$ cat src/rtl/select_next_hop_if.sv
// select_next_hop_if: request/result and routing-table read bus of select_next_hop.
// slave  = the search engine (select_next_hop)
// master = the requester plus the routing-table memory
interface select_next_hop_if;
  logic        en;
  logic [15:0] sinkID;
  logic [15:0] data_in;
  logic [10:0] address;
  logic        done;
  logic        hop_valid;
  logic [15:0] hop_ID;
  logic [15:0] hop_qValue;
  logic [15:0] hop_battery;

  modport slave (
    input  en, sinkID, data_in,
    output address, done, hop_valid, hop_ID, hop_qValue, hop_battery
  );

  modport master (
    output en, sinkID, data_in,
    input  address, done, hop_valid, hop_ID, hop_qValue, hop_battery
  );
endinterface

$ cat src/rtl/select_next_hop.sv
// select_next_hop: walks the routing table (read-only) and picks the neighbor
// advertising sinkID with the lowest qValue. Lower neighbor index wins ties.
// Optional feature macro: BATTERY_TIEBREAK_EN -- on equal qValue, the candidate
// with the strictly higher batteryStat replaces the current best.
// Memory read timing: address registered at edge t, data_in sampled at edge t+1.
module select_next_hop (
  input  logic              clock,
  input  logic              rst,
  select_next_hop_if.slave  bus
);

  typedef enum logic [3:0] {
    S_IDLE,
    S_LD_NCNT,
    S_NEXT,
    S_LD_SCNT,
    S_SINK,
    S_CMP,
    S_LD_Q,
    S_LD_B,
    S_LD_ID,
    S_DONE
  } state_t;

  localparam logic [10:0] ADDR_NCNT  = 11'h68A;
  localparam logic [10:0] ADDR_NID   = 11'h048;
  localparam logic [10:0] ADDR_BAT   = 11'h148;
  localparam logic [10:0] ADDR_Q     = 11'h1C8;
  localparam logic [10:0] ADDR_SCNT  = 11'h68E;
  localparam logic [10:0] ADDR_SINKS = 11'h248;

  state_t      state_q, state_d;
  logic [6:0]  n_q, n_d;
  logic [3:0]  k_q, k_d;
  logic [6:0]  ncnt_q, ncnt_d;
  logic [3:0]  scnt_q, scnt_d;
  logic [15:0] q_q, q_d;
  logic [15:0] bat_q, bat_d;
  logic        best_valid_q, best_valid_d;
  logic [15:0] best_id_q, best_id_d;
  logic [15:0] best_q_q, best_q_d;
  logic [15:0] best_bat_q, best_bat_d;
  logic [10:0] address_q, address_d;
  logic        done_q, done_d;
  logic        hop_valid_q, hop_valid_d;
  logic [15:0] hop_id_q, hop_id_d;
  logic [15:0] hop_qv_q, hop_qv_d;
  logic [15:0] hop_bat_q, hop_bat_d;

  logic        take_cand;
  logic [10:0] n_x2;
  logic [10:0] n_x16;
  logic [10:0] k_x2;

  assign n_x2  = {3'b000, n_q, 1'b0};
  assign n_x16 = {n_q, 4'b0000};
  assign k_x2  = {6'b000000, k_q, 1'b0};

  // Decide whether the just-loaded candidate beats the current best.
  always_comb begin
    take_cand = !best_valid_q || (q_q < best_q_q);
`ifdef BATTERY_TIEBREAK_EN
    if (best_valid_q && (q_q == best_q_q) && (bat_q > best_bat_q)) begin
      take_cand = 1'b1;
    end
`endif
  end

  // Next-state and datapath updates for the search sequence.
  always_comb begin
    state_d      = state_q;
    n_d          = n_q;
    k_d          = k_q;
    ncnt_d       = ncnt_q;
    scnt_d       = scnt_q;
    q_d          = q_q;
    bat_d        = bat_q;
    best_valid_d = best_valid_q;
    best_id_d    = best_id_q;
    best_q_d     = best_q_q;
    best_bat_d   = best_bat_q;
    address_d    = address_q;
    done_d       = done_q;
    hop_valid_d  = hop_valid_q;
    hop_id_d     = hop_id_q;
    hop_qv_d     = hop_qv_q;
    hop_bat_d    = hop_bat_q;

    unique case (state_q)
      S_IDLE: begin
        if (bus.en) begin
          n_d          = '0;
          k_d          = '0;
          best_valid_d = 1'b0;
          best_id_d    = '0;
          best_q_d     = '0;
          best_bat_d   = '0;
          done_d       = 1'b0;
          hop_valid_d  = 1'b0;
          address_d    = ADDR_NCNT;
          state_d      = S_LD_NCNT;
        end
      end
      S_LD_NCNT: begin
        ncnt_d  = (bus.data_in > 16'd64) ? 7'd64 : bus.data_in[6:0];
        state_d = S_NEXT;
      end
      S_NEXT: begin
        if (n_q == ncnt_q) begin
          state_d = S_DONE;
        end else begin
          address_d = ADDR_SCNT + n_x2;
          state_d   = S_LD_SCNT;
        end
      end
      S_LD_SCNT: begin
        scnt_d  = (bus.data_in > 16'd8) ? 4'd8 : bus.data_in[3:0];
        k_d     = '0;
        state_d = S_SINK;
      end
      S_SINK: begin
        if (k_q == scnt_q) begin
          n_d     = n_q + 7'd1;
          state_d = S_NEXT;
        end else begin
          address_d = ADDR_SINKS + n_x16 + k_x2;
          state_d   = S_CMP;
        end
      end
      S_CMP: begin
        // First match ends this neighbor's scan, so duplicates never re-evaluate it.
        if (bus.data_in == bus.sinkID) begin
          address_d = ADDR_Q + n_x2;
          state_d   = S_LD_Q;
        end else begin
          k_d     = k_q + 4'd1;
          state_d = S_SINK;
        end
      end
      S_LD_Q: begin
        q_d       = bus.data_in;
        address_d = ADDR_BAT + n_x2;
        state_d   = S_LD_B;
      end
      S_LD_B: begin
        bat_d     = bus.data_in;
        address_d = ADDR_NID + n_x2;
        state_d   = S_LD_ID;
      end
      S_LD_ID: begin
        if (take_cand) begin
          best_valid_d = 1'b1;
          best_id_d    = bus.data_in;
          best_q_d     = q_q;
          best_bat_d   = bat_q;
        end
        n_d     = n_q + 7'd1;
        state_d = S_NEXT;
      end
      S_DONE: begin
        hop_valid_d = best_valid_q;
        hop_id_d    = best_id_q;
        hop_qv_d    = best_q_q;
        hop_bat_d   = best_bat_q;
        done_d      = 1'b1;
        state_d     = S_IDLE;
      end
      default: state_d = S_IDLE;
    endcase
  end

  // State and datapath registers; synchronous reset clears everything.
  always_ff @(posedge clock) begin
    if (rst) begin
      state_q      <= S_IDLE;
      n_q          <= '0;
      k_q          <= '0;
      ncnt_q       <= '0;
      scnt_q       <= '0;
      q_q          <= '0;
      bat_q        <= '0;
      best_valid_q <= 1'b0;
      best_id_q    <= '0;
      best_q_q     <= '0;
      best_bat_q   <= '0;
      address_q    <= '0;
      done_q       <= 1'b0;
      hop_valid_q  <= 1'b0;
      hop_id_q     <= '0;
      hop_qv_q     <= '0;
      hop_bat_q    <= '0;
    end else begin
      state_q      <= state_d;
      n_q          <= n_d;
      k_q          <= k_d;
      ncnt_q       <= ncnt_d;
      scnt_q       <= scnt_d;
      q_q          <= q_d;
      bat_q        <= bat_d;
      best_valid_q <= best_valid_d;
      best_id_q    <= best_id_d;
      best_q_q     <= best_q_d;
      best_bat_q   <= best_bat_d;
      address_q    <= address_d;
      done_q       <= done_d;
      hop_valid_q  <= hop_valid_d;
      hop_id_q     <= hop_id_d;
      hop_qv_q     <= hop_qv_d;
      hop_bat_q    <= hop_bat_d;
    end
  end

  assign bus.address     = address_q;
  assign bus.done        = done_q;
  assign bus.hop_valid   = hop_valid_q;
  assign bus.hop_ID      = hop_id_q;
  assign bus.hop_qValue  = hop_qv_q;
  assign bus.hop_battery = hop_bat_q;

endmodule

$ cat src/flat_wrapper.sv
// flat-port wrapper written by rule: the top's interface ports become plain ports
module select_next_hop_flat 
  (clock, rst, bus_en, bus_sinkID, bus_data_in, bus_address, bus_done, bus_hop_valid, bus_hop_ID, bus_hop_qValue, bus_hop_battery);
  select_next_hop_if bus_i ();
  input  logic clock;
  input  logic rst;
  input wire logic [$bits(bus_i.en)-1:0] bus_en;
  input wire logic [$bits(bus_i.sinkID)-1:0] bus_sinkID;
  input wire logic [$bits(bus_i.data_in)-1:0] bus_data_in;
  output wire logic [$bits(bus_i.address)-1:0] bus_address;
  output wire logic [$bits(bus_i.done)-1:0] bus_done;
  output wire logic [$bits(bus_i.hop_valid)-1:0] bus_hop_valid;
  output wire logic [$bits(bus_i.hop_ID)-1:0] bus_hop_ID;
  output wire logic [$bits(bus_i.hop_qValue)-1:0] bus_hop_qValue;
  output wire logic [$bits(bus_i.hop_battery)-1:0] bus_hop_battery;
  assign bus_i.en = bus_en;
  assign bus_i.sinkID = bus_sinkID;
  assign bus_i.data_in = bus_data_in;
  assign bus_address = bus_i.address;
  assign bus_done = bus_i.done;
  assign bus_hop_valid = bus_i.hop_valid;
  assign bus_hop_ID = bus_i.hop_ID;
  assign bus_hop_qValue = bus_i.hop_qValue;
  assign bus_hop_battery = bus_i.hop_battery;
  select_next_hop u_core (.clock(clock), .rst(rst), .bus(bus_i));
endmodule
$ cat config.mk
export PLATFORM = ihp-sg13g2
export DESIGN_NAME = select_next_hop_flat
export DESIGN_NICKNAME = d
export VERILOG_FILES = /design/src/rtl/select_next_hop_if.sv /design/src/rtl/select_next_hop.sv /design/src/flat_wrapper.sv
export SDC_FILE = /design/constraint.sdc
export NUM_CORES = 1
export LEC_CHECK = 0
export ABC_AREA = 1
export BUFFER_PORTS_ARGS = -buffer_cell sg13g2_buf_4
export CAP_MARGIN = 20
export CORE_UTILIZATION = 33
export CTS_CLUSTER_DIAMETER = 150
export DETAILED_ROUTE_END_ITERATION = 12
export PLACE_DENSITY_LB_ADDON = 0.25
export RECOVER_POWER = 25
export SLEW_MARGIN = 40
export SYNTH_ARGS = -nofsm -noshare
export SYNTH_HDL_FRONTEND = slang
export SYNTH_SLANG_ARGS = --single-unit
$ cat constraint.sdc
create_clock -name clock -period 3.6 [get_ports clock]
set_clock_uncertainty 0.15 [all_clocks]
set_input_delay 0.18 -clock clock [delete_from_list [all_inputs] [get_ports clock]]
set_output_delay 0.18 -clock clock [all_outputs]
set_load 0.02 [all_outputs]
## Yosys cells after proc, flatten, opt, wreduce, memory -nomap -nowiden

Cells that the tools add are included.

- Register bits: 168
- Bits of input ports: 35
- Output and inout port bits: 61
- Word-level logic and storage cells: 91

- Add/subtract/negate cells: 8
- Order comparisons: 3
- Equality and inequality tests: 19
- Mux-type cells: 30
- Reduce and logical (&&, ||, !) cells: 14

Operator list:

| kind | count |
|---|---|
| 16-bit case mux with 2 select lines | 3 |
| 11-bit case mux with 6 select lines | 1 |
| 16-bit 2-to-1 mux | 4 |
| 11-bit 2-to-1 mux | 4 |
| 4-bit case mux with 8 select lines | 1 |
| 7-bit 2-to-1 mux | 3 |
| 7-bit case mux with 3 select lines | 1 |
| 9-bit by 8-bit adder with 10-bit output (first input constant) | 2 |
| 4-bit 2-to-1 mux | 5 |
| 16-bit equality test | 1 |
| 4-bit by 3-bit equality test with 1-bit output (second input constant) | 4 |
| 16-bit by 4-bit > comparator with 1-bit output (second input constant) | 1 |
| 16-bit by 7-bit > comparator with 1-bit output (second input constant) | 1 |
| 16-bit less-than comparator | 1 |
| 4-bit case mux with 3 select lines | 1 |
| 10-bit by 11-bit adder with 11-bit output (first input constant) | 1 |
| 10-bit by 9-bit adder with 11-bit output (first input constant) | 1 |
| 11-bit by 5-bit adder with 11-bit output | 1 |
| 7-bit by 8-bit adder with 9-bit output (first input constant) | 1 |
| 3-bit AND reduction | 3 |
| 4-bit by 2-bit equality test with 1-bit output (second input constant) | 2 |
| 4-bit equality test (second input constant) | 2 |
| 2-bit != test (second input constant) | 4 |
| 7-bit by 1-bit adder with 7-bit output (second input constant) | 1 |
| 18 further kinds | 25 |

## Depth between registers and ports, before layout

Gate-level depths: netlist of run 1.

- Word-level depth: 4
- Gate-level depth with buffers: 19
- Depth with buffers taken out: 18

## Worst setup path before layout of run 1

OpenSTA, ideal clock, no wires.

- Path kind: reg2reg
- Start: register u_core.best_q_q[3]
- End: register u_core.best_q_q[2]
- Library setup time: 0.119 ns
- Data arrival time: 1.151 ns
- Required time: 3.331 ns
- Path slack: 2.180 ns
- Cell stages (with the launch flop): 19
- Path buffers: 1
- Path through: dfrbpq_1 > nand2_2 > nor2b_1 > nor2_1 > nand2_1 > nand2_1 > nand2_1 > nand2_1 > nand2_1 > nand2_1 > nand2_2 > nand2_2 > nand2_2 > nand2_2 > nand2_2 > inv_8 > buf_8 > nor2_2 > nor2_2

- Word-level cells in the longest chain between the ends: 4

RTL lines:

| item | RTL line | source |
|---|---|---|
| from (decl) | select_next_hop.sv:41 | `logic [15:0] best_q_q, best_q_d;` |
| from (signal assigned) | select_next_hop.sv:202 | `best_q_q <= best_q_d;` |
| 16-bit less-than comparator | select_next_hop.sv:61 | `take_cand = !best_valid_q \|\| (q_q < best_q_q);` |
| 1-bit logical OR | select_next_hop.sv:61 |  |
| 2-bit by 1-bit != test with 1-bit output (no source line) | n/a |  |
| 3-bit AND reduction (no source line) | n/a |  |

No other way between the ends.
A chain may end at the register's enable or synchronous reset.

## Worst setup path after layout of run 1

- Start: register u_core.state_q[1]
- End: register u_core.best_bat_q[13]

- Word-level cells in the longest chain between the ends: 3

RTL lines:

| item | RTL line | source |
|---|---|---|
| from (decl) | select_next_hop.sv:32 | `state_t state_q, state_d;` |
| from (signal assigned) | select_next_hop.sv:193 | `state_q <= state_d;` |
| 4-bit equality test / 4-bit logical NOT (equally long branches) | select_next_hop.sv:89 | `unique case (state_q)` |
| 2-bit by 1-bit != test with 1-bit output (no source line), or another cell as far along | n/a |  |
| 3-bit AND reduction (no source line) | n/a |  |
| to (signal assigned) | select_next_hop.sv:203 | `best_bat_q <= best_bat_d;` |
| to (decl) | select_next_hop.sv:42 | `logic [15:0] best_bat_q, best_bat_d;` |

Several ways; a longest one is shown, not always the timed one.

==> results of run 1 <==
[path summary, 6_finish.rpt]
| path | start | end | slack, ns | cells past startpoint |
|---|---|---|---|---|
| max | u_core.state_q[1]$_SDFFE_PP0P_ | u_core.best_bat_q[13]$_SDFFE_PP0P_ | 1.21 | 11 |
| min | u_core.bus.hop_battery[0]$_SDFFE_PP0P_ | u_core.bus.hop_battery[0]$_SDFFE_PP0P_ | 0.13 | 2 |
| max reg2reg | u_core.state_q[1]$_SDFFE_PP0P_ | u_core.best_bat_q[13]$_SDFFE_PP0P_ | 1.21 | 11 |
| min reg2reg | u_core.bus.hop_battery[0]$_SDFFE_PP0P_ | u_core.bus.hop_battery[0]$_SDFFE_PP0P_ | 0.13 | 2 |
[layout by cell type (no fill, tap or decap), types with 38 or more instances in the layout]
| master | count |
|---|---|
| nor2_2 | 54 |
| buf_1 | 140 |
| dfrbpq_1 | 167 |
| o21ai_1 | 115 |
| inv_1 | 135 |
| buf_4 | 38 |
| nor2_1 | 78 |
| a21oi_1 | 123 |
| nand3_1 | 58 |
| tiehi | 167 |
| nand2_1 | 126 |
[cell families (layout without fill, tap and decap cells)]
kind of cell | Yosys count | in the layout | synth area share (%)
other cells | 2 | 168 | 0.08916
flops | 167 | 167 | 50.25
xor+xnor | 31 | 31 | 2.764
compound gates | 257 | 257 | 14.80
simple gates | 412 | 412 | 22.36
buf+inv | 208 | 390 | 9.740
[flip-flops by register name, summed over array words and instances, names as in the netlist, 4 cells and up]
name and flops:
u_core.bat_q 16, u_core.best_bat_q 16, u_core.best_id_q 16, u_core.best_q_q 16
u_core.bus.hop_ID 16, u_core.bus.hop_battery 16, u_core.bus.hop_qValue 16, u_core.q_q 16
u_core.bus.address 10, u_core.n_q 7, u_core.ncnt_q 7, u_core.k_q 4
u_core.scnt_q 4, u_core.state_q 4
[through the flow]
stage / setup slack (ns) / instance area (um^2) / util, % / power [uW] / hold WS, ns
finish: 1.208 / 20100 / 41.35 / 6127 / 0.1312
CTS: 1.146 / 20510 / 42.18 / 6207 / 0.1402
global placement: 1.352 / 18670 / 38.41 / 4218 / 0.1297
global route: 0.9563 / 20100 / 41.35 / 6415 / 0.1432
floorplan: 2.180 / 17490 / - / 3972 / 0.1341
detailed placement: 1.173 / 18670 / 38.41 / 4227 / 0.1312
[cell type report]
class / count / share of cell area [%]
flip-flops and latches: 167 / 40.70
multi-input cells: 700 / 32.33
repair buffers: 196 / 9.261
clock buffers: 49 / 7.483
tie cells: 168 / 6.066
inverters: 138 / 3.971
clock inverters: 7 / 0.1895
[worst register-to-register path: cells and delay by family (launching register included)]
kind	cells	stage delay, ns
simple gates	5	0.55
flops	1	0.22
compound gates	1	0.38
buf+inv	5	0.97
[report_power, final]
part | internal, uW | switching, uW
Sequential | 2900 | 129
Clock | 1320 | 627
Combinational | 450 | 694
[metal layers]
| layer | vias up | global-route usage (%) |
|---|---|---|
| Metal5 | - | 0 |
| Metal4 | 0 | 0.04581 |
| Metal3 | 85 | 11.09 |
| Metal2 | 3393 | 16.08 |
| Metal1 | 4139 | - |
==> flow_summary.yaml, run 1 <==
outcome:
  status: "finished with violations"
  violations: "max-fanout violations"
detailed_routing:
  drc: 0
  wl_per_cell_um: 23.16
  wl_metal2_mm: 17.38
  antenna_left: 0
  postRouteWirelength_mm: 33.00
  routed.top_layer: "Metal4"
  metal4WireLength_um: 471
  dr.first_iter.drc_count: 301
  viasPerCell: 5.345
  wl_metal3_mm: 15.14
  drt_pass1_iterations: 4
  via_count: 7617
layout:
  diodes: 0
  regArea_mm2: 0.008181
  syn_to_final_growth_pct: 23.47
  final_cells: 1425
  fillCellCount: 3088
  drive_above_1_share_pct: 14.11
  multi_input_area_mm2: 0.006499
  fin_nets: 1455
cts:
  cts-resized-gates: 0
  cts_setup_buffers: 0
  ctsHoldBuffers: 18
  cts_buffer_depth: 3
  path_clk_slew_ns: 0.03
  cts_tree: "built"
  cts-root-buf: "buf_8"
  numCtsBuffers: 49
  clock_sinks: 167
  clkLatencyLatePin_ns: 0.37
  cts_max_level: 5
global_routing:
  antenna_found_initial: 0
  grt_pass1_vias: 7889
  grt_pass1_wl_mm: 51.52
  grtUsageTotal_pct: 6.691
  grt_max_degree: 17
  overflow: 0
yosys:
  ys_seq_area_share_pct: 50.25
  yosys_register_bits: 167
  synth_top_area_share_pct: 50.25
  ys_top_cells_by_count: "167 x dfrbpq_1, 128 x inv_1, 126 x nand2_1"
  synth-main-ff-cell: "dfrbpq_1"
  yosysWarnings: 1
  syn_area_mm2: 0.01628
  synthCells: 1077
  synth.area.top_cells: "dfrbpq_1 50%, a21oi_1 6.9%, o21ai_1 6.4%"
  synth.avg_cell_area_um2: 15.12
  synth_cell_types: 35
  yosys.area.top_type: "dfrbpq_1"
  synth_most_common_cell: "dfrbpq_1"
timing:
  rsz0062_at_grt: "no"
  finalHoldViolCount: 0
  drv_fanout: 1
  tightest_slew_ns: 0.5863
  drv_slew: 0
  setup_viol_count_final: 0
  slew_headroom_pct: 76.62
  period_share_pct: 66.43
  clock.fmax_mhz: 418.1
  final.setup.tns_ns: 0
  period_needed_ns: 2.392
setup_path:
  crit_top_cell: "buf_1"
  required_ns: 3.69
  critical_path_class: "flip-flop to flip-flop"
  end_kind: "flip-flop"
  critPathSlowestCell: "a21oi_1"
  path_cells: "nor2_2, nand2_1, a21oi_1, buf_1, nand2_2, inv_8, buf_1, buf_1, buf_1, nor2_2, nor2_1"
  slowest_delay_ns: 0.38
  critPathBufInv: 5
  path_max_fanout: 8
  cp_data_arrival_time_ns: 2.49
  crit_family: "buffers and inverters"
  start_kind: "flip-flop"
place:
  place_hpwl_mm: 25.76
  placed_cells_incl_taps: 1351
  numPortBuffers: 94
  gp_congestion: 0.4493
floorplanning:
  io_pins: 96
  fp-row-count: 58
  core_mm2: 0.04862
  initial_core_util_pct: 33.49
  dieArea_mm2: 0.06611
  die_w_um: 257.1
  tap_cells: 0
  die_y_um: 257.1
power:
  leakage_uw: 1.871
  power_density_mw_per_mm2: 304.8
  peakVddDrop_mv: 4.726
min_path:
  hold_class: "flip-flop to flip-flop"
job:
  drv_cap: 0
(Power assumes the default switching activity.)
==> run 2: changes to the inputs <==
- clock period: 3.6 -> 2.15 ns (I/O delays scaled with it)
==> run 2 against run 1 <==
Against the previous run: the flow still finishes with violations (max-fanout violations); die area is the same; power grew 68%; hold slack worse by 0.026 ns; non-clock buffer count increased by 21; largest cell class unchanged; critical path depth fell by 1; utilization increased by 0.41 points; cell area grew 0.98%.
==> flow_summary.yaml, run 2 (synthesized netlist as in run 1, its figures left out) <==
outcome:
  status: "finished with violations"
  violations: "max-fanout violations"
global_routing:
  grtUsageTotal_pct: 6.857
  grt_pass1_vias: 8059
  antenna_found_initial: 0
  grt_max_degree: 17
  grt_pass1_wl_mm: 52.51
  overflow: 0
floorplanning:
  die_w_um: 257.1
  dieArea_mm2: 0.06611
  tap_cells: 0
  fp-row-count: 58
  die_y_um: 257.1
  initial_core_util_pct: 33.49
  core_mm2: 0.04862
  io_pins: 96
layout:
  syn_to_final_growth_pct: 24.69
  final_cell_mix: "167 x dfrbpq_1, 167 x tiehi, 152 x buf_1"
  drive_above_1_share_pct: 14.25
  fin_area_mm2: 0.02030
  fin_nets: 1476
  final_cells: 1446
  diodes: 0
  fillCellCount: 3063
  multi_input_area_mm2: 0.006499
  regArea_mm2: 0.008181
timing:
  period_needed_ns: 2.002
  drv_slew: 0
  setup_viol_count_final: 0
  hold_ws_ns: 0.1056
  rsz0062_at_grt: "no"
  period_share_pct: 93.11
  finalHoldViolCount: 0
  clock.fmax_mhz: 499.5
  drv_fanout: 1
  slew_headroom_pct: 87.00
  tightest_slew_ns: 0.3260
  final.setup.tns_ns: 0
detailed_routing:
  metal4WireLength_mm: 1.042
  antenna_left: 0
  dr.first_iter.drc_count: 420
  viasPerCell: 5.343
  wl_per_cell_um: 23.38
  wl_metal3_mm: 15.45
  via_count: 7726
  drc: 0
  drt_pass1_iterations: 4
  postRouteWirelength_mm: 33.81
  routed.top_layer: "Metal5"
  wl_metal2_mm: 17.29
setup_path:
  path_cells: "dlygate4sd3_1, buf_4, inv_1, nand4_1, nor4_1, dlygate4sd3_1, and2_1, nand2_1, dlygate4sd3_1, a21oi_1"
  required_ns: 2.24
  critPathSlowestCell: "dlygate4sd3_1"
  start_kind: "input pin"
  slowest_delay_ns: 0.43
  path_max_fanout: 5
  critical_path_class: "input pin to flip-flop"
  crit_top_cell: "dlygate4sd3_1"
  cp_data_arrival_time_ns: 2.10
  end_kind: "flip-flop"
cts:
  cts_max_level: 5
  cts-resized-gates: 0
  cts_setup_buffers: 0
  clkLatencyLatePin_ns: 0.37
  cts_tree: "built"
  cts_buffer_depth: 3
  cts-root-buf: "buf_8"
  ctsHoldBuffers: 22
  numCtsBuffers: 49
  clock_sinks: 167
  path_clk_slew_ns: 0.03
place:
  post_dp_cell_area_mm2: 0.01880
  numPortBuffers: 94
  place_hpwl_mm: 26.58
  gp_congestion: 0.4750
  placed_cells_incl_taps: 1368
power:
  leakage_uw: 1.865
  power_density_mw_per_mm2: 506.8
  power_uw: 10290
  peakVddDrop_mv: 8.052
job:
  drv_cap: 0
min_path:
  hold_class: "input pin to flip-flop"
## run 2: cell types whose count changed in the layout (fill, tap and decap cells not counted)
cell           before  now
buf_1             140  152
buf_2               0    5
dlygate4sd3_1      18   22
## run 2: worst paths after layout
path	slack (ns)	cells past startpoint	end	start
worst min-delay path	0.11	7	u_core.state_q[1]$_SDFFE_PP0P_	bus_sinkID[5]
worst max register to register	0.34	14	u_core.best_q_q[4]$_SDFFE_PP0P_	u_core.best_q_q[10]$_SDFFE_PP0P_
worst min register to register	0.13	2	u_core.bus.hop_qValue[15]$_SDFFE_PP0P_	u_core.bus.hop_qValue[15]$_SDFFE_PP0P_
worst max-delay path	0.15	10	u_core.ncnt_q[1]$_SDFFE_PP0P_	bus_data_in[12]
## run 2: report_power, final
group | switching, uW | internal, uW | total, uW
clock | 1050 | 2220 | 3260
sequential | 217 | 4860 | 5080
combinational | 1170 | 775 | 1950
## run 2: final cells by class
cell class / instances / share of cell area (%)
sequential: 167 / 40.30
clock buffer: 49 / 7.410
clock inverter: 7 / 0.1877
inverter: 138 / 3.933
tie: 168 / 6.006
multi-input combinational: 700 / 32.02
timing repair buffer: 217 / 10.14
## run 2: worst max-delay path: cells and delay by family
kind	cells	cell delay (ns)
simple gates	4	0.53
buf+inv	5	1.39
compound gates	1	0.06
## run 2: stage by stage
stage	worst slack, ns	util, %
after global routing	0.08269	41.75
after detailed placement	0.2335	38.68
after CTS	0.1618	42.59
after global placement	0.2437	38.68
after floorplan	0.7295	-
final	0.1481	41.75
## run 2: routing by layer
metal	global-route usage [%]	vias up
Metal2	16.11	3389
Metal4	0.3141	14
Metal5	0	-
Metal1	-	4177
Metal3	11.45	146
==> run 3: changes to the inputs <==
--- a/constraint.sdc
+++ b/constraint.sdc
@@ -3,3 +3,3 @@
 set_input_delay 0.1075 -clock clock [delete_from_list [all_inputs] [get_ports clock]]
 set_output_delay 0.1075 -clock clock [all_outputs]
-set_load 0.02 [all_outputs]
+set_load 0.01 [all_outputs]
==> run 3 against run 2 <==
Against the previous run: the flow still finishes with violations (max-fanout violations); sequential share of layout area shrank 0.48 points; combinational power is essentially flat; flip-flop and latch count is the same; power shrank 0.11%; cell area grew 1.2%; via count is essentially flat; largest cell class unchanged; largest power group unchanged.
==> flow_summary.yaml, run 3 (synthesized netlist as in run 1, its figures left out) <==
detailed_routing:
  drc: 0
  wl_metal3_mm: 15.42
  wl_per_cell_um: 23.40
  metal4WireLength_mm: 1.010
  postRouteWirelength_mm: 33.83
  wl_metal2_mm: 17.39
  antenna_left: 0
  via_count: 7723
  viasPerCell: 5.341
  drt_pass1_iterations: 4
  dr.first_iter.drc_count: 428
global_routing:
  grt_max_degree: 17
  antenna_found_initial: 0
  overflow: 0
  grtUsageTotal_pct: 6.857
  grt_pass1_wl_mm: 52.51
  grt_pass1_vias: 8059
timing:
  drv_slew: 0
  clock.fmax_mhz: 500.8
  rsz0062_at_grt: "no"
  period_share_pct: 92.87
  slew_headroom_pct: 86.95
  finalHoldViolCount: 0
  tightest_slew_ns: 0.3272
  setup_viol_count_final: 0
  final.setup.tns_ns: 0
  period_needed_ns: 1.997
  hold_ws_ns: 0.1042
  drv_fanout: 1
setup_path:
  path_max_fanout: 5
  cp_data_arrival_time_ns: 2.09
  path_cells: "dlygate4sd3_1, buf_4, inv_1, nand4_1, nor4_1, dlygate4sd3_1, and2_1, nand2_1, dlygate4sd3_1, a21oi_1"
  required_ns: 2.24
  critPathSlowestCell: "dlygate4sd3_1"
  rrSetupSlack_ns: 0.34
  critPathBufInv: 5
  end_kind: "flip-flop"
  reg2reg_to: "u_core.best_q_q[4]$_SDFFE_PP0P_"
  crit_family: "buffers and inverters"
  reg2reg_depth: 14
  path_depth: 10
  crit_top_cell: "dlygate4sd3_1"
  r2r_start: "u_core.best_q_q[10]$_SDFFE_PP0P_"
  slowest_delay_ns: 0.43
  critical_path_class: "input pin to flip-flop"
  start_kind: "input pin"
cts:
  numCtsBuffers: 49
  clock_sinks: 167
  cts_buffer_depth: 3
  clkLatencyLatePin_ns: 0.37
  cts-root-buf: "buf_8"
  cts_max_level: 5
  cts_tree: "built"
  path_clk_slew_ns: 0.03
floorplanning:
  die_y_um: 257.1
  tap_cells: 0
  die_w_um: 257.1
  dieArea_mm2: 0.06611
  io_pins: 96
  initial_core_util_pct: 33.49
  core_mm2: 0.04862
  fp-row-count: 58
layout:
  drive_above_1_share_pct: 14.25
  syn_to_final_growth_pct: 26.20
  fin_nets: 1476
  final_cell_mix: "167 x dfrbpq_1, 167 x tiehi, 135 x inv_1"
  diodes: 0
  fin_area_mm2: 0.02055
power:
  p_seq_share_pct: 49.4
  p_sw_uw: 2401
  switching_share_pct: 23.37
  clockPowerShare_pct: 31.8
  p_int_uw: 7873
  leakage_uw: 1.853
  peakVddDrop_mv: 8.025
  power_density_mw_per_mm2: 500.1
  combPwrFrac_pct: 18.9
place:
  place_hpwl_mm: 26.58
  post_dp_cell_area_mm2: 0.01880
  numPortBuffers: 94
  gp_congestion: 0.4750
min_path:
  holdPathEnd: "u_core.state_q[1]$_SDFFE_PP0P_"
  min-delay-start: "bus_sinkID[5]"
  hold_class: "input pin to flip-flop"
  hold_depth: 7
outcome:
  violations: "max-fanout violations"
  status: "finished with violations"
job:
  drv_cap: 0
[run 3: cell count changes in the layout (fill, tap and decap cells not counted)]
cell           change
dlygate4sd2_1     +34
buf_1             -34
[run 3: per-layer routing]
metal   share of wire, %  up-vias  track usage (%)
Metal2                51     3414            16.11
Metal3                46      131            11.45
Metal1                 -     4174                -
Metal4               3.0        4           0.3141
Metal5             0.018        -                0
[run 3: worst max-delay path by stage]
| stage | to | startpoint | slack (ns) |
|---|---|---|---|
| 4_1_cts | u_core.ncnt_q[0]$_SDFFE_PP0P_ | bus_data_in[12] | 0.16 |
| 5_1_grt | u_core.ncnt_q[0]$_SDFFE_PP0P_ | bus_data_in[11] | 0.08 |
| 3_3_place_gp | u_core.bus.address[2]$_SDFFE_PP0P_ | bus_data_in[6] | 0.24 |
| 6_report | u_core.ncnt_q[1]$_SDFFE_PP0P_ | bus_data_in[12] | 0.15 |
| 2_1_floorplan | u_core.best_q_q[2]$_SDFFE_PP0P_ | u_core.best_q_q[3]$_SDFFE_PP0P_ | 0.73 |
| 3_5_place_dp | u_core.bus.address[2]$_SDFFE_PP0P_ | bus_data_in[7] | 0.23 |
[run 3: worst register-to-register path: stages (launching register included)]
cell and delay [ns]:
dfrbpq_1 0.22, inv_1 0.05, a22oi_1 0.11, nand4_1 0.13, nor4_1 0.14, nand2_1 0.09
nand2_2 0.05, nand2_2 0.05, nand2_2 0.04, nand2_2 0.11, nand2_2 0.11, buf_1 0.27
nand2_2 0.10, nand2_2 0.04, nor2b_2 0.03
[run 3: layout make-up]
cell class / instances / area (um^2)
Fill cell: 3040 / 28070
Sequential cell: 167 / 8181
Multi-Input combinational cell: 700 / 6499
Timing Repair Buffer: 217 / 2306
Clock buffer: 49 / 1504
Tie cell: 168 / 1219
Inverter: 138 / 798.3
Clock inverter: 7 / 38.10
[run 3: power by group through the flow]
stage               Sequential [uW]  Combinational, uW  Clock (uW)
finish                         5070               1940        3260
global route                   5120               2180        3470
CTS                            5090               1980        3320
detailed placement             5120               1950           0
global placement               5120               1940           0
floorplan                      5070               1550           0
[run 3: timing repair]
item / 4_1_cts / 5_1_grt
setup buffers: 0 / 0
resized for setup: 0 / 0
endpoints found under the setup margin: 0 / 0
hold endpoints to repair: 71 / 0
hold buffers: 22 / 0
[run 3: through the flow]
step | total power (uW) | util [%] | cells | setup WS (ns)
2_1_floorplan | 6617 | - | 1243 | 0.7295
3_3_place_gp | 7064 | 38.68 | 1368 | 0.2437
3_5_place_dp | 7073 | 38.68 | 1368 | 0.2335
4_1_cts | 10380 | 42.59 | 1446 | 0.1618
5_1_grt | 10770 | 42.26 | 1446 | 0.08269
6_report | 10280 | 42.26 | 1446 | 0.1533
